The PDK used here is ASAP7 with modified .lib files: the timing, capacitance and power values were changed, while the .lef, .gds and wire RC files are unchanged. All results below are for the modified .lib, and differ from what the original PDK gives.

### src/rtl/fwd_pkg.sv
// rtl/fwd_pkg.sv - shared operand-select encodings and load-wait FSM states
package fwd_pkg;

    localparam logic [1:0] SEL_RF  = 2'b00;
    localparam logic [1:0] SEL_MEM = 2'b01;
    localparam logic [1:0] SEL_WB  = 2'b10;

    typedef enum logic {
        ST_IDLE = 1'b0,
        ST_WAIT = 1'b1
    } fsm_state_t;

    // Width of the load-latency down-counter: ceil(log2(mem_lat)), never below 1 bit.
    function automatic int lat_width(input int mem_lat);
        return (mem_lat > 1) ? $clog2(mem_lat) : 1;
    endfunction

endpackage

### src/rtl/fwd_src_sel.sv
// rtl/fwd_src_sel.sv - per-operand forwarding select and hazard detection
module fwd_src_sel
    import fwd_pkg::*;
#(
    parameter int REG_W = 4
) (
    input  logic             fwd_en,
    input  logic [REG_W-1:0] src,
    input  logic             src_valid,
    input  logic             exe_wb,
    input  logic             exe_is_load,
    input  logic [REG_W-1:0] exe_dest,
    input  logic             mem_wb,
    input  logic [REG_W-1:0] mem_dest,
    input  logic             wb_wb,
    input  logic [REG_W-1:0] wb_dest,
    output logic [1:0]       sel,
    output logic             hazard
);

    logic exe_hit;
    logic mem_hit;
    logic wb_hit;

    assign exe_hit = exe_wb && (src == exe_dest);
    assign mem_hit = mem_wb && (src == mem_dest);
    assign wb_hit  = wb_wb  && (src == wb_dest);

    // Pick the youngest producer (MEM over WB); a load still in EXE cannot forward yet.
    always_comb begin
        sel    = SEL_RF;
        hazard = 1'b0;
        if (src_valid) begin
            if (fwd_en) begin
                if (exe_hit && exe_is_load) begin
                    hazard = 1'b1;
                end else if (mem_hit) begin
                    sel = SEL_MEM;
                end else if (wb_hit) begin
                    sel = SEL_WB;
                end
            end else begin
                hazard = exe_hit || mem_hit;
            end
        end
    end

endmodule

### src/rtl/forward_hazard_unit.sv
// rtl/forward_hazard_unit.sv - operand forwarding, load-use hazard and multi-cycle load freeze
module forward_hazard_unit
    import fwd_pkg::*;
#(
    parameter int REG_W   = 4,
    parameter int NUM_SRC = 3,
    parameter int MEM_LAT = 1,
    parameter int CNT_W   = 16
) (
    input  logic                     clk,
    input  logic                     rst_n,
    input  logic                     fwd_en,
    input  logic [NUM_SRC*REG_W-1:0] src,
    input  logic [NUM_SRC-1:0]       src_valid,
    input  logic                     exe_wb,
    input  logic                     exe_is_load,
    input  logic [REG_W-1:0]         exe_dest,
    input  logic                     mem_wb,
    input  logic                     mem_is_load,
    input  logic [REG_W-1:0]         mem_dest,
    input  logic                     wb_wb,
    input  logic [REG_W-1:0]         wb_dest,
    input  logic                     cnt_clr,
    output logic [NUM_SRC*2-1:0]     sel,
    output logic                     hazard,
    output logic                     freeze,
    output logic [CNT_W-1:0]         stall_cnt
);

    localparam int              LAT_W     = lat_width(MEM_LAT);
    localparam bit              LOAD_ARMS = (MEM_LAT > 1);
    localparam logic [LAT_W-1:0] LAT_LOAD = LAT_W'((MEM_LAT > 1) ? (MEM_LAT - 2) : 0);

    logic [NUM_SRC-1:0] src_hazard;
    fsm_state_t         state;
    fsm_state_t         state_nxt;
    logic [LAT_W-1:0]   lat_cnt;
    logic [LAT_W-1:0]   lat_cnt_nxt;
    logic               freeze_nxt;

    for (genvar g = 0; g < NUM_SRC; g++) begin : g_src
        fwd_src_sel #(
            .REG_W(REG_W)
        ) u_src_sel (
            .fwd_en     (fwd_en),
            .src        (src[g*REG_W +: REG_W]),
            .src_valid  (src_valid[g]),
            .exe_wb     (exe_wb),
            .exe_is_load(exe_is_load),
            .exe_dest   (exe_dest),
            .mem_wb     (mem_wb),
            .mem_dest   (mem_dest),
            .wb_wb      (wb_wb),
            .wb_dest    (wb_dest),
            .sel        (sel[g*2 +: 2]),
            .hazard     (src_hazard[g])
        );
    end

    // A frozen pipeline never needs a bubble on top of the freeze.
    assign hazard = (|src_hazard) && !freeze;

    // Next-state logic: a load in MEM arms the wait, lat_cnt counts the remaining extra cycles.
    always_comb begin
        state_nxt   = state;
        lat_cnt_nxt = lat_cnt;
        freeze_nxt  = freeze;
        case (state)
            ST_IDLE: begin
                if (LOAD_ARMS && mem_wb && mem_is_load) begin
                    state_nxt   = ST_WAIT;
                    lat_cnt_nxt = LAT_LOAD;
                    freeze_nxt  = 1'b1;
                end
            end
            ST_WAIT: begin
                if (lat_cnt == '0) begin
                    state_nxt  = ST_IDLE;
                    freeze_nxt = 1'b0;
                end else begin
                    lat_cnt_nxt = lat_cnt - 1'b1;
                end
            end
            default: begin
                state_nxt   = ST_IDLE;
                lat_cnt_nxt = '0;
                freeze_nxt  = 1'b0;
            end
        endcase
    end

    // FSM state register; reset aborts any wait immediately.
    always_ff @(posedge clk or negedge rst_n) begin
        if (!rst_n) begin
            state   <= ST_IDLE;
            lat_cnt <= '0;
            freeze  <= 1'b0;
        end else begin
            state   <= state_nxt;
            lat_cnt <= lat_cnt_nxt;
            freeze  <= freeze_nxt;
        end
    end

    // Saturating count of lost cycles; clear takes precedence over counting.
    always_ff @(posedge clk or negedge rst_n) begin
        if (!rst_n) begin
            stall_cnt <= '0;
        end else if (cnt_clr) begin
            stall_cnt <= '0;
        end else if ((hazard || freeze) && (stall_cnt != '1)) begin
            stall_cnt <= stall_cnt + 1'b1;
        end
    end

endmodule

### config.mk
export PLATFORM = asap7
export DESIGN_NAME = forward_hazard_unit
export DESIGN_NICKNAME = d
export VERILOG_FILES = /design/src/rtl/fwd_pkg.sv /design/src/rtl/fwd_src_sel.sv /design/src/rtl/forward_hazard_unit.sv
export SDC_FILE = /design/constraint.sdc
export NUM_CORES = 1
export LEC_CHECK = 0
export BUFFER_PORTS_ARGS = -buffer_cell BUFx2_ASAP7_75t_R
export CAP_MARGIN = 5
export CORE_MARGIN = 2.5
export CORE_UTILIZATION = 45
export CORNER = TC
export CTS_BUF_LIST = BUFx16f_ASAP7_75t_R
export DETAILED_ROUTE_END_ITERATION = 16
export PLACE_DENSITY = 0.79
export SYNTH_ARGS = -nofsm -noshare
export SYNTH_HDL_FRONTEND = slang
export SYNTH_SLANG_ARGS = --single-unit
export TC_NLDM_LIB_FILES = /design/modified/asap7sc7p5t_AO_RVT_TT_nldm_211120.lib /design/modified/asap7sc7p5t_INVBUF_RVT_TT_nldm_220122.lib /design/modified/asap7sc7p5t_OA_RVT_TT_nldm_211120.lib /design/modified/asap7sc7p5t_SIMPLE_RVT_TT_nldm_211120.lib /design/modified/asap7sc7p5t_SEQ_RVT_TT_nldm_220123.lib
export TNS_END_PERCENT = 1
### constraint.sdc
# times in ps, capacitances in fF
create_clock -name clk -period 329 [get_ports clk]
set_input_delay 32.9 -clock clk [delete_from_list [all_inputs] [get_ports clk]]
set_output_delay 32.9 -clock clk [all_outputs]
set_load 2 [all_outputs]
### asap7_excerpts/config.mk
# Some lines of asap7/config.mk
# A value set with ?= is a default, which the design's own settings replace.
export DONT_USE_CELLS          = *x1p*_ASAP7* *xp*_ASAP7*
export DONT_USE_CELLS          += SDF* ICG*
export IO_PLACER_H             ?= M4
export IO_PLACER_V             ?= M5
export PLACE_DENSITY ?= 0.60
export MIN_ROUTING_LAYER       ?= M2
export MIN_CLK_ROUTING_LAYER   ?= M4
export MAX_ROUTING_LAYER       ?= M7
### asap7_excerpts/tech.lef
# Some lines of asap7/lef/asap7_tech_1x_201209.lef
LAYER M1
  TYPE ROUTING ;
  DIRECTION VERTICAL ;
  PITCH 0.036 ;
  WIDTH 0.018 ;
END M1
LAYER M2
  TYPE ROUTING ;
  DIRECTION HORIZONTAL ;
  WIDTH 0.018 ;
  PITCH 0.045 0.036 ;
END M2
LAYER M3
  TYPE ROUTING ;
  DIRECTION VERTICAL ;
  PITCH 0.036 ;
  WIDTH 0.018 ;
END M3
LAYER M4
  TYPE ROUTING ;
  DIRECTION HORIZONTAL ;
  PITCH 0.048 ;
  WIDTH 0.024 ;
END M4
LAYER M5
  TYPE ROUTING ;
  DIRECTION VERTICAL ;
  PITCH 0.048 ;
  WIDTH 0.024 ;
END M5
LAYER M6
  TYPE ROUTING ;
  DIRECTION HORIZONTAL ;
  PITCH 0.064 ;
  WIDTH 0.032 ;
END M6
LAYER M7
  TYPE ROUTING ;
  DIRECTION VERTICAL ;
  PITCH 0.064 ;
  WIDTH 0.032 ;
  TYPE ROUTING ;
  DIRECTION VERTICAL ;
END M7
# Some lines of asap7/lef/asap7sc7p5t_28_R_1x_220121a.lef
SITE asap7sc7p5t
  CLASS CORE ;
  SIZE 0.054 BY 0.270 ;
END asap7sc7p5t
### asap7_excerpts/setRC.tcl
# Some lines of asap7/setRC.tcl
# kohm/um and fF/um, for estimates until the routed wires are extracted.
set_layer_rc -layer M2 -resistance 4.62311E-02 -capacitance 1.84542E-01
set_layer_rc -layer M3 -resistance 3.63251E-02 -capacitance 1.53955E-01
set_layer_rc -layer M4 -resistance 2.03083E-02 -capacitance 1.89434E-01
set_layer_rc -layer M5 -resistance 1.93005E-02 -capacitance 1.71593E-01
set_layer_rc -layer M6 -resistance 1.18619E-02 -capacitance 1.76146E-01
set_layer_rc -layer M7 -resistance 1.25311E-02 -capacitance 1.47030E-01
set_wire_rc -signal -resistance 3.23151E-02 -capacitance 1.73323E-01
set_wire_rc -clock -resistance 5.13971E-02 -capacitance 1.44549E-01
### asap7_excerpts/modified/cells.lib
/* Modified .lib (not the original ASAP7 values) */
/* An excerpt, not the whole library; the values are the modified ones that the flow read. Cells:
   for some kinds of gate, the type with the most total area after synthesis of run 1. It also
   covers part of the worst setup path after synthesis of run 1. Delay tables are given for some
   arcs of that path, cut to the rows and columns near its slews and loads. Where several tables fit
   an arc's edges, the slowest sets its delay; tables that set no delay on this path are left out.
   The other tables are samples, cut to their first index points. Units and nominal conditions, the
   same in each file, are given once. Everything else is left out. */
/* /design/modified/asap7sc7p5t_AO_RVT_TT_nldm_211120.lib (modified) */
library (asap7sc7p5t_AO_RVT_TT_nldm_211120) {
  delay_model : table_lookup;
  capacitive_load_unit (1,ff);
  leakage_power_unit : "1pW";
  time_unit : "1ps";
  voltage_unit : "1V";
  nom_voltage : 0.7;
  lu_table_template (delay_template_7x7_x1) {
    variable_1 : input_net_transition;
    variable_2 : total_output_net_capacitance;
  }
  cell (AO21x1_ASAP7_75t_R) {
    area : 0.08748;
    leakage_power () {
      value : 169.866;
    }
    pin (Y) {
      direction : output;
      function : "(A1 * A2) + (B)";
      timing () {
        related_pin : "A1";
        timing_sense : positive_unate;
        timing_type : combinational;
        cell_rise (delay_template_7x7_x1) {
          index_1 ("5, 10, 20");
          index_2 ("0.72, 1.44, 2.88");
          values ( \
            "10.0971, 12.0789, 15.68", \
            "10.768, 12.7489, 16.3467", \
            "12.0004, 13.9834, 17.5885" \
          );
        }
      }
    }
    pin (A1) {
      direction : input;
      capacitance : 0.556025;
      rise_capacitance : 0.556025;
      fall_capacitance : 0.547479;
    }
    pin (A2) {
      direction : input;
      capacitance : 0.57002;
      rise_capacitance : 0.57002;
      fall_capacitance : 0.56961;
    }
    pin (B) {
      direction : input;
      capacitance : 0.570737;
      rise_capacitance : 0.56451;
      fall_capacitance : 0.570737;
    }
  }
}
/* /design/modified/asap7sc7p5t_INVBUF_RVT_TT_nldm_220122.lib (modified) */
library (asap7sc7p5t_INVBUF_RVT_TT_nldm_211120) {
  lu_table_template (delay_template_7x7_x1) {
    variable_1 : input_net_transition;
    variable_2 : total_output_net_capacitance;
  }
  power_lut_template (power_template_7x7_x1) {
    variable_1 : input_transition_time;
    variable_2 : total_output_net_capacitance;
  }
  cell (BUFx2_ASAP7_75t_R) {
    area : 0.0729;
    leakage_power () {
      value : 170.532;
    }
    pin (Y) {
      direction : output;
      function : "A";
      timing () {
        related_pin : "A";
        timing_sense : positive_unate;
        timing_type : combinational;
        cell_rise (delay_template_7x7_x1) {
          index_1 ("5, 10, 20");
          index_2 ("1.44, 2.88, 5.76");
          values ( \
            "10.2835, 12.2968, 15.9249", \
            "11.3629, 13.334, 17.0285", \
            "13.3246, 15.309, 18.9211" \
          );
        }
      }
    }
    pin (A) {
      direction : input;
      capacitance : 0.630449;
      rise_capacitance : 0.630449;
      fall_capacitance : 0.630391;
    }
  }
  cell (INVx1_ASAP7_75t_R) {
    area : 0.04374;
    leakage_power () {
      value : 87.4815;
    }
    pin (Y) {
      direction : output;
      function : "!A";
      timing () {
        related_pin : "A";
        timing_sense : negative_unate;
        timing_type : combinational;
        cell_rise (delay_template_7x7_x1) {
          index_1 ("5, 10");
          index_2 ("0.72, 1.44, 2.88");
          values ( \
            "4.14429, 5.90475, 9.3453", \
            "5.21962, 6.96954, 10.3877" \
          );
        }
      }
      internal_power () {
        related_pin : "A";
        rise_power (power_template_7x7_x1) {
          index_1 ("5, 10");
          index_2 ("0.72, 1.44, 2.88");
          values ( \
            "0.091182, 0.0935678, 0.0951795", \
            "0.0871777, 0.0894285, 0.0901177" \
          );
        }
      }
    }
    pin (A) {
      direction : input;
      capacitance : 0.613729;
      rise_capacitance : 0.613729;
      fall_capacitance : 0.613451;
    }
  }
}
/* /design/modified/asap7sc7p5t_OA_RVT_TT_nldm_211120.lib (modified) */
library (asap7sc7p5t_OA_RVT_TT_nldm_211120) {
  lu_table_template (delay_template_7x7_x1) {
    variable_1 : input_net_transition;
    variable_2 : total_output_net_capacitance;
  }
  cell (OA211x2_ASAP7_75t_R) {
    area : 0.11664;
    leakage_power () {
      value : 228.162;
    }
    pin (Y) {
      direction : output;
      function : "(A1 * B * C) + (A2 * B * C)";
    }
    pin (A1) {
      direction : input;
      capacitance : 0.707733;
      rise_capacitance : 0.700528;
      fall_capacitance : 0.707733;
    }
    pin (A2) {
      direction : input;
      capacitance : 0.749517;
      rise_capacitance : 0.749144;
      fall_capacitance : 0.749517;
    }
    pin (B) {
      direction : input;
      capacitance : 0.571027;
      rise_capacitance : 0.571027;
      fall_capacitance : 0.561946;
    }
    pin (C) {
      direction : input;
      capacitance : 0.586458;
      rise_capacitance : 0.586458;
      fall_capacitance : 0.573991;
    }
  }
  cell (OA31x2_ASAP7_75t_R) {
    area : 0.2187;
    pin (Y) {
      direction : output;
      function : "(A1 * B1) + (A2 * B1) + (A3 * B1)";
      timing () {
        related_pin : "B1";
        timing_sense : positive_unate;
        timing_type : combinational;
        when : "(A1 * !A2 * !A3)";
        cell_fall (delay_template_7x7_x1) {
          index_1 ("5, 10, 20");
          index_2 ("2.88, 5.76, 11.52, 23.04");
          values ( \
            "19.6228, 23.7372, 30.5903, 42.9901", \
            "20.6641, 24.7787, 31.626, 44.0264", \
            "23.0781, 27.1953, 34.0474, 46.4573" \
          );
        }
      }
    }
    pin (A1) {
      direction : input;
      capacitance : 1.27855;
      rise_capacitance : 1.25507;
      fall_capacitance : 1.27855;
    }
    pin (A2) {
      direction : input;
      capacitance : 1.28516;
      rise_capacitance : 1.26403;
      fall_capacitance : 1.28516;
    }
    pin (A3) {
      direction : input;
      capacitance : 1.54228;
      rise_capacitance : 1.54228;
      fall_capacitance : 1.54015;
    }
    pin (B1) {
      direction : input;
      capacitance : 0.72761;
      rise_capacitance : 0.72761;
      fall_capacitance : 0.716371;
    }
  }
}
/* /design/modified/asap7sc7p5t_SIMPLE_RVT_TT_nldm_211120.lib (modified) */
library (asap7sc7p5t_SIMPLE_RVT_TT_nldm_211120) {
  lu_table_template (delay_template_7x7_x1) {
    variable_1 : input_net_transition;
    variable_2 : total_output_net_capacitance;
  }
  power_lut_template (power_template_7x7_x1) {
    variable_1 : input_transition_time;
    variable_2 : total_output_net_capacitance;
  }
  cell (AND3x1_ASAP7_75t_R) {
    area : 0.08748;
    leakage_power () {
      value : 187.414;
    }
    pin (Y) {
      direction : output;
      function : "(A * B * C)";
    }
    pin (A) {
      direction : input;
      capacitance : 0.642833;
      rise_capacitance : 0.642121;
      fall_capacitance : 0.642833;
    }
    pin (B) {
      direction : input;
      capacitance : 0.602786;
      rise_capacitance : 0.602786;
      fall_capacitance : 0.5898;
    }
    pin (C) {
      direction : input;
      capacitance : 0.601996;
      rise_capacitance : 0.601996;
      fall_capacitance : 0.587812;
    }
  }
  cell (AND3x2_ASAP7_75t_R) {
    area : 0.10206;
    pin (Y) {
      direction : output;
      function : "(A * B * C)";
      timing () {
        related_pin : "B";
        timing_sense : positive_unate;
        timing_type : combinational;
        cell_rise (delay_template_7x7_x1) {
          index_1 ("10, 20, 40");
          index_2 ("1.44, 2.88");
          values ( \
            "29.3501, 33.6234", \
            "31.6945, 35.9496", \
            "36.1428, 40.4176" \
          );
        }
      }
    }
    pin (A) {
      direction : input;
      capacitance : 0.643599;
      rise_capacitance : 0.642191;
      fall_capacitance : 0.643599;
    }
    pin (B) {
      direction : input;
      capacitance : 0.600377;
      rise_capacitance : 0.600377;
      fall_capacitance : 0.587912;
    }
    pin (C) {
      direction : input;
      capacitance : 0.636684;
      rise_capacitance : 0.636684;
      fall_capacitance : 0.623334;
    }
  }
  cell (NAND2x1_ASAP7_75t_R) {
    area : 0.08748;
    leakage_power () {
      value : 239.949;
    }
    pin (Y) {
      direction : output;
      function : "(!A) + (!B)";
    }
    pin (A) {
      direction : input;
      capacitance : 1.00999;
      rise_capacitance : 1.00999;
      fall_capacitance : 0.97305;
    }
    pin (B) {
      direction : input;
      capacitance : 1.01014;
      rise_capacitance : 1.00862;
      fall_capacitance : 1.01014;
    }
  }
  cell (NAND2x2_ASAP7_75t_R) {
    area : 0.1458;
    pin (Y) {
      direction : output;
      function : "(!A) + (!B)";
      timing () {
        related_pin : "A";
        timing_sense : negative_unate;
        timing_type : combinational;
        cell_rise (delay_template_7x7_x1) {
          index_1 ("20, 40");
          index_2 ("1.44, 2.88, 5.76");
          values ( \
            "8.91828, 10.6533, 13.9855", \
            "12.0785, 14.4115, 18.2891" \
          );
        }
      }
    }
    pin (A) {
      direction : input;
      capacitance : 1.96049;
      rise_capacitance : 1.96049;
      fall_capacitance : 1.88449;
    }
    pin (B) {
      direction : input;
      capacitance : 2.08031;
      rise_capacitance : 2.0789;
      fall_capacitance : 2.08031;
    }
  }
  cell (NOR2x1_ASAP7_75t_R) {
    area : 0.08748;
    leakage_power () {
      value : 100.937;
    }
    pin (Y) {
      direction : output;
      function : "(!A * !B)";
      timing () {
        related_pin : "A";
        timing_sense : negative_unate;
        timing_type : combinational;
        cell_rise (delay_template_7x7_x1) {
          index_1 ("5, 10, 20");
          index_2 ("0.72, 1.44");
          values ( \
            "5.60268, 7.29635", \
            "6.51035, 8.2174", \
            "7.95149, 9.85099" \
          );
        }
      }
    }
    pin (A) {
      direction : input;
      capacitance : 1.07146;
      rise_capacitance : 1.03121;
      fall_capacitance : 1.07146;
    }
    pin (B) {
      direction : input;
      capacitance : 1.08838;
      rise_capacitance : 1.08838;
      fall_capacitance : 1.08574;
    }
  }
  cell (OR3x2_ASAP7_75t_R) {
    area : 0.10206;
    pin (Y) {
      direction : output;
      function : "(A) + (B) + (C)";
      timing () {
        related_pin : "B";
        timing_sense : positive_unate;
        timing_type : combinational;
        cell_fall (delay_template_7x7_x1) {
          index_1 ("5, 10, 20");
          index_2 ("2.88, 5.76");
          values ( \
            "22.2707, 26.1134", \
            "22.951, 26.789", \
            "24.3282, 28.1743" \
          );
        }
      }
    }
    pin (A) {
      direction : input;
      capacitance : 0.757069;
      rise_capacitance : 0.757069;
      fall_capacitance : 0.756118;
    }
    pin (B) {
      direction : input;
      capacitance : 0.705423;
      rise_capacitance : 0.690868;
      fall_capacitance : 0.705423;
    }
    pin (C) {
      direction : input;
      capacitance : 0.743002;
      rise_capacitance : 0.728186;
      fall_capacitance : 0.743002;
    }
  }
  cell (OR4x1_ASAP7_75t_R) {
    area : 0.10206;
    leakage_power () {
      value : 239.833;
    }
    pin (Y) {
      direction : output;
      function : "(A) + (B) + (C) + (D)";
      timing () {
        related_pin : "D";
        timing_sense : positive_unate;
        timing_type : combinational;
        cell_fall (delay_template_7x7_x1) {
          index_1 ("20, 40, 80");
          index_2 ("1.44, 2.88, 5.76");
          values ( \
            "25.3043, 29.1307, 35.5369", \
            "27.2765, 31.0835, 37.4878", \
            "30.1904, 34.1484, 40.6574" \
          );
        }
      }
    }
    pin (A) {
      direction : input;
      capacitance : 0.763104;
      rise_capacitance : 0.763104;
      fall_capacitance : 0.758397;
    }
    pin (B) {
      direction : input;
      capacitance : 0.706374;
      rise_capacitance : 0.692575;
      fall_capacitance : 0.706374;
    }
    pin (C) {
      direction : input;
      capacitance : 0.701155;
      rise_capacitance : 0.687397;
      fall_capacitance : 0.701155;
    }
    pin (D) {
      direction : input;
      capacitance : 0.726057;
      rise_capacitance : 0.710134;
      fall_capacitance : 0.726057;
    }
  }
  cell (TIEHIx1_ASAP7_75t_R) {
    area : 0.04374;
    leakage_power () {
      value : 2.03425;
    }
    pin (H) {
      direction : output;
      function : "1";
    }
  }
  cell (XNOR2x2_ASAP7_75t_R) {
    area : 0.16038;
    leakage_power () {
      value : 475.439;
    }
    pin (Y) {
      direction : output;
      function : "(A * B) + (!A * !B)";
      timing () {
        related_pin : "A";
        timing_sense : positive_unate;
        timing_type : combinational;
        when : "B";
        cell_rise (delay_template_7x7_x1) {
          index_1 ("5, 10");
          index_2 ("1.44, 2.88, 5.76");
          values ( \
            "14.7471, 17.2359, 21.5099", \
            "15.5247, 18.0131, 22.288" \
          );
        }
      }
      internal_power () {
        related_pin : "B";
        when : "!A";
        rise_power (power_template_7x7_x1) {
          index_1 ("5, 10, 20");
          index_2 ("1.44, 2.88");
          values ( \
            "0.391753, 0.398023", \
            "0.388586, 0.394596", \
            "0.383922, 0.389932" \
          );
        }
      }
    }
    pin (A) {
      direction : input;
      capacitance : 1.21582;
      rise_capacitance : 1.21049;
      fall_capacitance : 1.21582;
    }
    pin (B) {
      direction : input;
      capacitance : 1.17544;
      rise_capacitance : 1.17544;
      fall_capacitance : 1.04471;
    }
  }
}
/* /design/modified/asap7sc7p5t_SEQ_RVT_TT_nldm_220123.lib (modified) */
library (asap7sc7p5t_SEQ_RVT_TT_nldm_220123) {
  lu_table_template (delay_template_7x7) {
    variable_1 : input_net_transition;
    variable_2 : total_output_net_capacitance;
  }
  power_lut_template (passive_power_template_7x1) {
    variable_1 : input_transition_time;
  }
  cell (DFFASRHQNx1_ASAP7_75t_R) {
    area : 0.37908;
    leakage_power () {
      value : 600.194;
    }
    pin (QN) {
      direction : output;
      function : "IQN";
      timing () {
        related_pin : "CLK";
        timing_sense : non_unate;
        timing_type : rising_edge;
        cell_fall (delay_template_7x7) {
          index_1 ("5, 10");
          index_2 ("2.88, 5.76, 11.52");
          values ( \
            "58.478, 70.1614, 88.9662", \
            "59.9825, 71.6658, 90.4748" \
          );
        }
      }
    }
    pin (CLK) {
      direction : input;
      capacitance : 0.661946;
      rise_capacitance : 0.661946;
      fall_capacitance : 0.659367;
      internal_power () {
        when : "(!D * !RESETN * !SETN * !QN)";
        rise_power (passive_power_template_7x1) {
          index_1 ("5, 10, 20");
          values ( \
            "0.232302, 0.229774, 0.225528" \
          );
        }
      }
    }
    pin (D) {
      direction : input;
      capacitance : 0.803201;
      rise_capacitance : 0.803201;
      fall_capacitance : 0.79902;
    }
    pin (RESETN) {
      direction : input;
      capacitance : 1.0579;
      rise_capacitance : 1.0579;
      fall_capacitance : 1.05437;
    }
    pin (SETN) {
      direction : input;
      capacitance : 1.54361;
      rise_capacitance : 1.54045;
      fall_capacitance : 1.54361;
    }
    ff (IQN,IQNN) {
      clear : "!SETN";
      clocked_on : "CLK";
      next_state : "!D";
      preset : "!RESETN";
    }
  }
}
# results with the modified .lib
### Yosys cells after proc, flatten, opt, wreduce, memory -nomap -nowiden

Cells that the tools add are included.

* bits in registers: 16
* input bits: 36
* output and inout bits: 24
* logic and storage cells: 56

* add/subtract/negate cells: 1
* equal/unequal tests: 10
* multiplexer cells: 26
* reductions and logical operators: 18

Operators by type and width (count)
* $eq A4 B4 Y1: 9
* $mux W16: 2
* $mux W2: 15
* $add A16 B1 Y16 const B: 1
* $ne A16 B16 Y1 const B: 1
* $logic_and A1 B1 Y1: 13
* $mux W1: 9
* $logic_or A1 B1 Y1: 3
* $reduce_or A3 Y1: 1
* $reduce_bool A2 Y1: 1

### Longest topological paths before layout

Gate-level depths: netlist of run 1.

* depth in word-level cells: 10
* depth in mapped cells: 9

### Hierarchy

From an unflattened synthesis of run 1, not the netlist that was laid out.

* cell total of the unflattened synthesis: 183
* area, all modules: 23.430 sq um

Modules (own cells, without submodules)
* forward_hazard_unit: instances 1, cells an instance 93, area an instance 12.976 sq um, sequential area each 6.065 sq um
* fwd_src_sel: instances 3, cells an instance 30, area an instance 3.485 sq um, sequential area each 0.000 sq um

### Worst setup path after synthesis of run 1

Ideal clock, no wire load.

* path kind: register -> register
* from: register stall_cnt[0]
* to: register stall_cnt[8]
* arrival time: 248.0 ps
* path slack: 62.8 ps
* cell stages (with the launch flop): 8
* clock period less this slack: 266.2 ps
* cells stage by stage: DFFASRHQNx1 > OR5x1 > OR4x1 > OR4x1 > OR3x2 > OA31x2 > NAND2x2 > AND3x2

* word-level cells in the longest chain between the ends: 3
* elaborated cells on any way between the ends: 6
* those cells by class: add/sub: 1; eq/ne: 1; mux: 2; reduce/logical: 2

Ends and longest elaborated chain
* from (decl): line forward_hazard_unit.sv:27 `output logic [CNT_W-1:0] stall_cnt`
* from (signal assigned): line forward_hazard_unit.sv:112 `stall_cnt <= stall_cnt + 1'b1;`
* $add A16 B1 Y16 / $ne A16 B16 Y1 (equally long branches): line forward_hazard_unit.sv:112, forward_hazard_unit.sv:111
* $mux W16 / $logic_and A1 B1 Y1 (equally long branches): line forward_hazard_unit.sv:111 `end else if ((hazard || freeze) && (stall_cnt != '1)) begin`
* $mux W16 / $reduce_bool A2 Y1 (equally long branches)

Parallel ways exist; a longest one is shown, timed or not. The select of a mux whose other input is x is not followed.
A chain may end at the register's enable or synchronous reset.

### Worst setup path after layout of run 1

* from: register stall_cnt[3]
* to: register stall_cnt[8]

Same word-level chain as after synthesis.

### Use of the excerpt's cells after synthesis of run 1

Instances and area
* DFFASRHQNx1: count 16, total area 6.065 sq um
* XNOR2x2: count 30, total area 4.811 sq um
* INVx1: count 31, total area 1.356 sq um
* AND3x1: count 14, total area 1.225 sq um
* AO21x1: count 12, total area 1.050 sq um
* OA211x2: count 7, total area 0.816 sq um
* NOR2x1: count 7, total area 0.612 sq um
* NAND2x1: count 6, total area 0.525 sq um
* OR4x1: count 3, total area 0.306 sq um
* OA31x2: count 1, total area 0.219 sq um
* AND3x2: count 2, total area 0.204 sq um
* BUFx2: count 2, total area 0.146 sq um
* NAND2x2: count 1, total area 0.146 sq um
* OR3x2: count 1, total area 0.102 sq um
* TIEHIx1: count 1, total area 0.044 sq um
* types not in the excerpt (19): count 46, total area 5.249 sq um
* total: count 180, total area 22.876 sq um

### Worst setup path after synthesis of run 1, arc by arc

Ideal clock, no wire load.

* path kind: register -> register
* launch clock arrival: 0.0 ps

Arcs
* DFFASRHQNx1: timing arc CLK to QN, edge in and out rise to fall, input slew 0.0 ps, fanout 6, load 4.54 fF, arc delay 63.7 ps, output arrival 63.7 ps
* OR5x1: timing arc A to Y, edge in and out fall to fall, input slew 42.4 ps, fanout 5, load 3.82 fF, arc delay 35.5 ps, output arrival 99.2 ps
* OR4x1: timing arc D to Y, edge in and out fall to fall, input slew 21.9 ps, fanout 3, load 2.40 fF, arc delay 28.0 ps, output arrival 127.2 ps
* OR4x1: timing arc C to Y, edge in and out fall to fall, input slew 14.9 ps, fanout 4, load 3.11 fF, arc delay 28.8 ps, output arrival 156.0 ps
* OR3x2: timing arc B to Y, edge in and out fall to fall, input slew 17.6 ps, fanout 6, load 3.99 fF, arc delay 25.5 ps, output arrival 181.5 ps
* OA31x2: timing arc B1 to Y, edge in and out fall to fall, input slew 13.5 ps, fanout 9, load 7.32 fF, arc delay 27.5 ps, output arrival 209.0 ps
* NAND2x2: timing arc A to Y, edge in and out fall to rise, input slew 20.7 ps, fanout 4, load 3.06 fF, arc delay 11.0 ps, output arrival 220.0 ps
* AND3x2: timing arc B to Y, edge in and out rise to rise, input slew 12.7 ps, fanout 1, load 0.80 fF, arc delay 28.1 ps, output arrival 248.0 ps

* arrival time: 248.0 ps
* data required time: 310.9 ps
* path slack: 62.8 ps

# results with the modified .lib
==> results of run 1 <==
==> worst max path at each step <==
stage	end	startpoint
4_1_cts	stall_cnt[8]	stall_cnt[3]
6_report	stall_cnt[8]	stall_cnt[3]
2_1_floorplan	stall_cnt[8]	stall_cnt[0]
3_5_place_dp	stall_cnt[8]	stall_cnt[3]
5_1_grt	stall_cnt[8]	stall_cnt[1]
3_3_place_gp	stall_cnt[8]	stall_cnt[3]
==> metrics by stage <==
stage	instance area, µm²	utilization [%]
finish	30.0	62.9
global route	30.0	62.9
CTS	30.0	62.9
detailed placement	29.0	60.7
global placement	29.0	60.7
floorplan	23.5	-
==> Yosys cell counts, types with 2 or more instances <==
cell	count
INVx1	31
OR4x1	3
AND4x1	3
DFFASRHQNx1	16
AO21x1	12
NOR2x1	7
XNOR2x2	30
AO32x1	2
OA21x2	3
OR3x1	3
OA211x2	7
BUFx2	2
AOI22x1	2
OR2x2	3
AND5x1	9
AND3x2	2
OA222x2	2
AND3x1	14
AOI21x1	2
AND2x2	7
OR5x1	2
NAND2x1	6
==> metal layers <==
layer / vias to the layer above / global-route usage [%] / routed length (µm)
M4: 41 / 3.61 / 89
M2: 963 / 8.15 / 179
M6: 0 / 0 / 0
M7: - / 0 / 0
M5: 0 / 2.54 / 47
M3: 127 / 8.81 / 262
M1: 763 / - / -
==> where the power goes <==
part           leakage, nW  internal, mW  switching, mW  total (mW)
clock network         2.01        0.0552         0.0299      0.0851
registers             4.67        0.0279       0.000256      0.0281
logic                 33.2        0.0225         0.0249      0.0474
==> logic make-up (layout without fill, tap and decap cells) <==
logic type | count (synthesis) | count (layout) | synth area share [%]
AO/OA/AOI/OAI | 35 | 35 | 18.2
XOR/XNOR | 30 | 30 | 21.0
buffers and inverters | 34 | 93 | 6.95
flip-flops | 16 | 16 | 26.5
other | 2 | 17 | 0.382
AND/OR/NAND/NOR | 63 | 63 | 27.0
==> layout make-up <==
| type | instances | area (µm²) |
|---|---|---|
| clock buffer | 3 | 0.962 |
| sequential | 16 | 6.07 |
| timing repair buffer | 58 | 4.24 |
| tie | 17 | 0.744 |
| inverter | 31 | 1.36 |
| fill | 260 | 17.7 |
| clock inverter | 1 | 0.0583 |
| tap | 50 | 1.46 |
| multi-input combinational | 128 | 15.1 |
==> results.json, run 1 <==
{
  "yosysUniqueCellTypes": 34,
  "io_buffers": 57,
  "ctsHoldBuffers": 0,
  "min_path_type": "primary input to asynchronous set/reset pin",
  "via_count": 1894,
  "final_cell_mix": "BUFx2, INVx1, XNOR2x2, DFFASRHQNx1, TIEHIx1",
  "hold_viol_final": 0,
  "grt_pass1_wl_um": 898,
  "rsz0062_at_grt": "no",
  "cts_setup_buffers": 0,
  "track_usage_pct": 4.67,
  "crit_chain": "OR5x1 -> OR4x1 -> OR4x1 -> OR3x2 -> OA31x2 -> NAND2x2 -> AND3x2",
  "setup_violations": 0,
  "clk_pin_slew_ps": 6,
  "r2r_slack_ps": 52,
  "fin_cells": 304,
  "r2r-end": "stall_cnt[8]",
  "synth-seq-area-share_pct": 26.5,
  "cts_resized": 0,
  "initialDrtViolationCount": 44,
  "synthCells": 180,
  "required_ps": 333,
  "overflow": 0,
  "drc": 0,
  "htreeDepth": 1,
  "grt_max_degree": 17,
  "clkLatencyLatePin_ps": 22,
  "dp.final_hpwl_um": 514,
  "syn2layout_area_growth_pct": 31.2,
  "first_pass_iters": 2,
  "rows": 25,
  "criticalPathCategory": "flop to flop",
  "crit_buf_inv": 0,
  "async_flop_share_pct": 100,
  "diodes": 0,
  "largest_register_ffs": 16,
  "numCtsBuffers": 3,
  "placeableCoreArea_um2": 47.7,
  "wire_per_inst_um": 1.90,
  "path_depth": 7,
  "status": "completed",
  "synth_area_um2": 22.9,
  "yosys.area.top_type": "DFFASRHQNx1",
  "period_share_pct": 84.2,
  "nets": 291,
  "pre_cts_ws_ps": 54.6,
  "max_cap_violations": 0,
  "final_common_cell": "BUFx2",
  "p_leak_nw": 39.9,
  "cts.sink_count": 16,
  "reg_top3": "stall_cnt (16)",
  "clock_path_buffers": 2,
  "skew_ps": 1.53,
  "die_h_um": 12.1,
  "place.gp.congestion": 0.549,
  "grt_pass1_vias": 1825,
  "wirelength_um": 578,
  "peakVddDrop_mv": 3.32,
  "placed_cells": 300,
  "ios": 60,
  "cts_tree": "done",
  "drv_slew": 0,
  "die_area_um2": 147,
  "end_kind": "flop",
  "cts_root_buf": "BUFx16f",
  "max_slew.worst_pin.slew_ps": 64.4,
  "yosys.area.top_type_share_pct": 26.5,
  "yosys-top-cells-area": "DFFASRHQNx1, XNOR2x2, INVx1, AND3x1, AND5x1",
  "critPathMaxStageDelay_ps": 60,
  "r2r_start": "stall_cnt[3]",
  "slowest_stage": "DFFASRHQNx1",
  "die_w_um": 12.1,
  "yosysWarnings": 1,
  "timing.hold.ws_ps": 13.8,
  "cp_max_fo": 9,
  "cp.arrival_ps": 281,
  "fin_tns_setup_ps": 0,
  "cpLargestDelayFamily": "simple AND/OR/NAND/NOR gates",
  "synth_top_flop_cell": "DFFASRHQNx1",
  "start_util_pct": 47.9,
  "drive_gt1_share_pct": 47.6,
  "reg2regPathDepth": 7,
  "synth_seq_cells": 16,
  "vias_per_cell": 6.23,
  "ant_nets": 0,
  "largest_register": "stall_cnt",
  "crit_top_cell": "OR4x1",
  "max-slew-margin-rel_pct": 79.9,
  "setup_ws_ps": 51.9,
  "total_power_mw": 0.161,
  "startpoint_type": "flop",
  "fmax_ghz": 3.61,
  "p_per_area_nw_per_um2": 5350,
  "fin_crit_ps": 277,
  "syn_area_per_cell_um2": 0.127
}
Power figures use the tool's default switching activity.
==> inputs of run 2 (changes only) <==
- PLACE_DENSITY: 0.79 -> 0.82
- clock period: 329 -> 243 ps (I/O delays scaled with it)
# results with the modified .lib
==> run 2 against run 1 <==
  * The run now ends with negative setup slack unresolved
  * Non-clock buffer count grew 16
  * Combinational power grew 41%
  * Global-route usage grew 0.29 points
  * Setup slack lost 54 ps
  * Clock power grew 35%
  * Power grew 37%
  * Design area grew 5.8%
  * Sequential power grew 35%
  * Wire length grew 6.4%
  * Maximum frequency grew 13%
  * First-iteration DRC count grew 25%
  * Die area is the same
  * Largest cell class unchanged
==> results.json, run 2 (same netlist as run 1, synthesis figures left out) <==
{
  "largest_register": "stall_cnt",
  "placeableCoreArea_um2": 47.7,
  "rows": 25,
  "wirelength_um": 615,
  "drc": 0,
  "place.gp.congestion": 0.562,
  "status": "finished, violations left",
  "largest_register_ffs": 16,
  "p_leak_nw": 44.7,
  "wire_per_inst_um": 1.92,
  "grt_max_degree": 17,
  "fin_crit_ps": 245,
  "reg_top3": "stall_cnt (16)",
  "start_util_pct": 47.9,
  "cp.arrival_ps": 249,
  "place_area_um2": 30.4,
  "grt_pass1_wl_um": 951,
  "drv_slew": 0,
  "finish.instance_area_um2": 31.8,
  "ant_nets": 0,
  "diodes": 0,
  "min_path_type": "primary input to asynchronous set/reset pin",
  "wl_m3_um": 281,
  "end_kind": "flop",
  "clkLatencyLatePin_ps": 22,
  "hold_viol_final": 0,
  "track_usage_pct": 4.96,
  "r2r_start": "stall_cnt[0]",
  "crit_buf_inv": 0,
  "startpoint_type": "flop",
  "rsz0062_at_grt": "yes",
  "clock_path_buffers": 2,
  "crit_chain": "OR5x1 -> OR4x1 -> OR4x1 -> OR3x2 -> OA31x2 -> NAND2x1 -> AND3x2",
  "skew_ps": 1.34,
  "violations": "negative setup slack",
  "cts.sink_count": 16,
  "drive_gt1_share_pct": 51.7,
  "ios": 60,
  "p_per_area_nw_per_um2": 6910,
  "cts_setup_buffers": 0,
  "nets": 308,
  "dp.final_hpwl_um": 543,
  "die_w_um": 12.1,
  "numCtsBuffers": 3,
  "cpLargestDelayFamily": "simple AND/OR/NAND/NOR gates",
  "wl_m2_um": 199,
  "setup_ws_ps": -1.69,
  "crit_top_cell": "OR4x1",
  "max_cap_violations": 0,
  "clk_pin_slew_ps": 7,
  "grt_pass1_vias": 1980,
  "timing.hold.ws_ps": 5.21,
  "initialDrtViolationCount": 55,
  "max_slew.worst_pin.slew_ps": 64.9,
  "slowest_stage": "DFFASRHQNx1",
  "syn2layout_area_growth_pct": 38.9,
  "final_cell_mix": "BUFx2, INVx1, XNOR2x2, BUFx3",
  "required_ps": 247,
  "startpoint": "stall_cnt[0]",
  "overflow": 0,
  "die_area_um2": 147,
  "io_buffers": 57,
  "final_common_cell": "BUFx2",
  "htreeDepth": 1,
  "max-slew-margin-rel_pct": 79.7,
  "fmax_ghz": 4.09,
  "cp_max_fo": 5,
  "vias_per_cell": 6.34,
  "via_count": 2035,
  "cts_root_buf": "BUFx16f",
  "first_pass_iters": 3,
  "peakVddDrop_mv": 2.87,
  "m4_length_um": 82,
  "setup_violations": 2,
  "cts_tree": "done",
  "period_share_pct": 101,
  "criticalPathCategory": "flop to flop",
  "critPathMaxStageDelay_ps": 52,
  "die_h_um": 12.1
}
[run 2: what timing repair did]
action,CTS,global route
cloned,1,0
endpoints found under the setup margin,6,8
pin swaps,3,1
hold buffers,0,0
gates resized for setup,0,2
[run 2: area by class of cell]
class / count / area (µm²)
multi-input combinational: 129 / 15.5
sequential: 16 / 6.07
fill: 260 / 16.0
tie: 17 / 0.744
clock inverter: 1 / 0.0583
clock buffer: 3 / 0.962
inverter: 31 / 1.36
tap: 50 / 1.46
timing repair buffer: 74 / 5.64
[run 2: final timing paths]
path	to	slack (ps)	cells after the start
min	stall_cnt[10]	5	1
max	stall_cnt[12]	-2	7
max in group asynchronous	stall_cnt[5]	224	1
min in group clk	stall_cnt[9]	16	3
min reg2reg	stall_cnt[9]	56	2
max reg2reg	stall_cnt[12]	-2	7
[run 2: where the power goes]
group,internal (mW),switching [mW],leakage [nW],total [mW]
logic,0.0320,0.0346,38.0,0.0666
registers,0.0377,0.000279,4.67,0.0380
clock network,0.0747,0.0402,2.01,0.115
[run 2: worst register-to-register path, stage delays in order, from the launching register on]
cell and delay (ps):
DFFASRHQNx1 52, OR5x1 33, OR4x1 24, OR4x1 30
OR3x2 25, OA31x2 25, NAND2x1 9, AND3x2 28
[run 2: metal layers]
metal  GRT usage (%)  share of wire [%]  vias up
M5              2.81                8.3        2
M7                 0                  0        -
M6                 0                  0        0
M4              3.24                 13       38
M3              9.48                 46      119
M2              8.94                 32     1076
M1                 -                  -      800
[run 2: stage by stage]
stage | power, mW | util [%] | setup TNS, ps | cells | setup slack (ps)
final | 0.220 | 66.5 | -2.36 | 321 | -1.69
after global routing | 0.226 | 66.5 | -16.9 | 321 | -4.85
after CTS | 0.220 | 66.3 | 0 | 321 | 0.0847
after detailed placement | 0.104 | 63.7 | -15.7 | 316 | -4.08
after global placement | 0.104 | 63.7 | -0.265 | 316 | -0.265
after floorplan | 0.0786 | - | -117 | 195 | -23.2
==> inputs of run 3 (changes only) <==
- clock period: 243 -> 215 ps (I/O delays scaled with it)
# results with the modified .lib
==> run 3 against run 2 <==
  * The flow still finishes with violations (negative setup slack)
  * Wire length is 8.1% higher
  * Sequential cell count stayed put
  * Sequential power is 13% higher
  * Clock power is 13% higher
  * Design area is 8.6% higher
  * Non-clock buffer count is 34 higher
  * Power is 19% higher
==> results.json, run 3 (same netlist as run 1, synthesis figures left out) <==
{
  "criticalPathCategory": "flop to flop",
  "die_h_um": 12.1,
  "setup_violations": 14,
  "p_leak_nw": 49.9,
  "cp_max_fo": 6,
  "critPathMaxStageDelay_ps": 51,
  "period_share_pct": 112,
  "drive_gt1_share_pct": 56.9,
  "crit_top_cell": "OR4x1",
  "placed_cells": 349,
  "peakVddDrop_mv": 2.75,
  "hold_viol_final": 0,
  "skew_ps": 1.61,
  "drc": 0,
  "nets": 341,
  "io_buffers": 57,
  "vias_per_cell": 6.32,
  "p_per_area_nw_per_um2": 7550,
  "drv_slew": 0,
  "clock_power_share_pct": 50.0,
  "multiInputGateArea_um2": 15.2,
  "intPower_mw": 0.172,
  "netSwitchingPower_mw": 0.0882,
  "rsz0062_at_grt": "yes",
  "cp.arrival_ps": 245,
  "grt_pass1_wl_um": 1040,
  "pre_cts_ws_ps": -24.3,
  "p_sw_share_pct": 33.8,
  "fin_cells": 354,
  "combPwrFrac_pct": 33.5,
  "startpoint_type": "flop",
  "grt_pass1_vias": 2185,
  "die_area_um2": 147,
  "num-fill-cells": 222,
  "final_cell_mix": "BUFx2, BUFx3, INVx1, XNOR2x2",
  "track_usage_pct": 5.44,
  "violations": "negative setup slack",
  "initialDrtViolationCount": 82,
  "cts_tree": "done",
  "overflow": 0,
  "first_pass_iters": 4,
  "ant_nets": 0,
  "wire_per_inst_um": 1.88,
  "syn2layout_area_growth_pct": 50.9,
  "cpLargestDelayFamily": "simple AND/OR/NAND/NOR gates",
  "via_count": 2236,
  "reg_top3": "stall_cnt (16)",
  "grt_max_degree": 17,
  "dp.final_hpwl_um": 592,
  "fmax_ghz": 4.16,
  "cts_root_buf": "BUFx16f",
  "place.gp.congestion": 0.565,
  "end_kind": "flop",
  "crit_buf_inv": 0,
  "clock_path_buffers": 2,
  "regArea_um2": 6.07,
  "numCtsBuffers": 3,
  "largest_register_ffs": 16,
  "min_path_type": "primary input to asynchronous set/reset pin",
  "required_ps": 219,
  "largest_register": "stall_cnt",
  "max_slew.worst_pin.slew_ps": 65.4,
  "rows": 25,
  "ios": 60,
  "clkLatencyLatePin_ps": 23,
  "final_common_cell": "BUFx2",
  "wirelength_um": 665,
  "p_seq_share_pct": 16.5,
  "start_util_pct": 47.9,
  "max-slew-margin-rel_pct": 79.6,
  "fin_crit_ps": 241,
  "max_cap_violations": 0,
  "crit_chain": "OR5x1 -> OR4x1 -> OR4x1 -> OR3x2 -> OA31x2 -> NAND2x2 -> AND3x2",
  "clk_pin_slew_ps": 7,
  "slowest_stage": "DFFASRHQNx1",
  "status": "finished, violations left",
  "die_w_um": 12.1,
  "htreeDepth": 1,
  "placeableCoreArea_um2": 47.7,
  "setup_ws_ps": -25.6,
  "diodes": 0,
  "cts.sink_count": 16
}
==> run 3: worst register-to-register path, stage by stage, from the launching register on <==
cell and delay, ps:
DFFASRHQNx1 51, OR5x1 32, OR4x1 23, OR4x1 30
OR3x2 23, OA31x2 26, NAND2x2 9, AND3x2 27
==> run 3: area by class of cell <==
cell class,instances,share of cell area [%]
Tap cell,50,4.22
Clock buffer,3,2.79
Sequential cell,16,17.6
Multi-Input combinational cell,128,43.9
Clock inverter,1,0.169
Inverter,31,3.93
Timing Repair Buffer,108,25.2
Tie cell,17,2.15
==> run 3: power by group through the flow <==
stage	clock network, mW	registers (mW)	logic, mW
after global placement	0	0.0435	0.0859
after floorplan	0	0.0440	0.0448
final	0.130	0.0430	0.0874
after global routing	0.134	0.0430	0.0910
after detailed placement	0	0.0435	0.0867
after CTS	0.131	0.0430	0.0871
==> run 3: metrics by stage <==
step	TNS [ps]	area, µm²	util [%]	total power, mW	hold slack [ps]
2_1_floorplan	-487	23.5	-	0.0888	3.09
3_3_place_gp	-248	33.3	69.8	0.129	25.8
3_5_place_dp	-278	33.3	69.8	0.130	25.8
4_1_cts	-277	34.4	72.0	0.261	2.58
5_1_grt	-348	34.5	72.3	0.268	3.12
6_report	-273	34.5	72.3	0.261	2.76
==> run 3: timing repair <==
item,in CTS,in global routing
pin swaps,5,2
setup buffers,0,1
endpoints found under the setup margin,15,16
hold buffers,0,0
gates cloned,0,0
gates resized for setup,0,4
==> run 3: final timing paths <==
kind,start,to,slack (ps),depth (start not counted)
max in group asynchronous,rst_n,stall_cnt[6],199,1
min reg2reg,stall_cnt[9],stall_cnt[9],57,2
min,rst_n,stall_cnt[11],3,1
min in group clk,cnt_clr,stall_cnt[9],14,3
max reg2reg,stall_cnt[0],stall_cnt[8],-26,7
max,stall_cnt[0],stall_cnt[8],-26,7
==> run 3: layer usage <==
layer,global-route usage [%],wire length (µm),part of all wire (%)
M2,9.79,213,32
M3,11.0,308,46
M4,2.65,86,13
M5,3.22,56,8.4
M6,0,0,0
M7,0,0,0
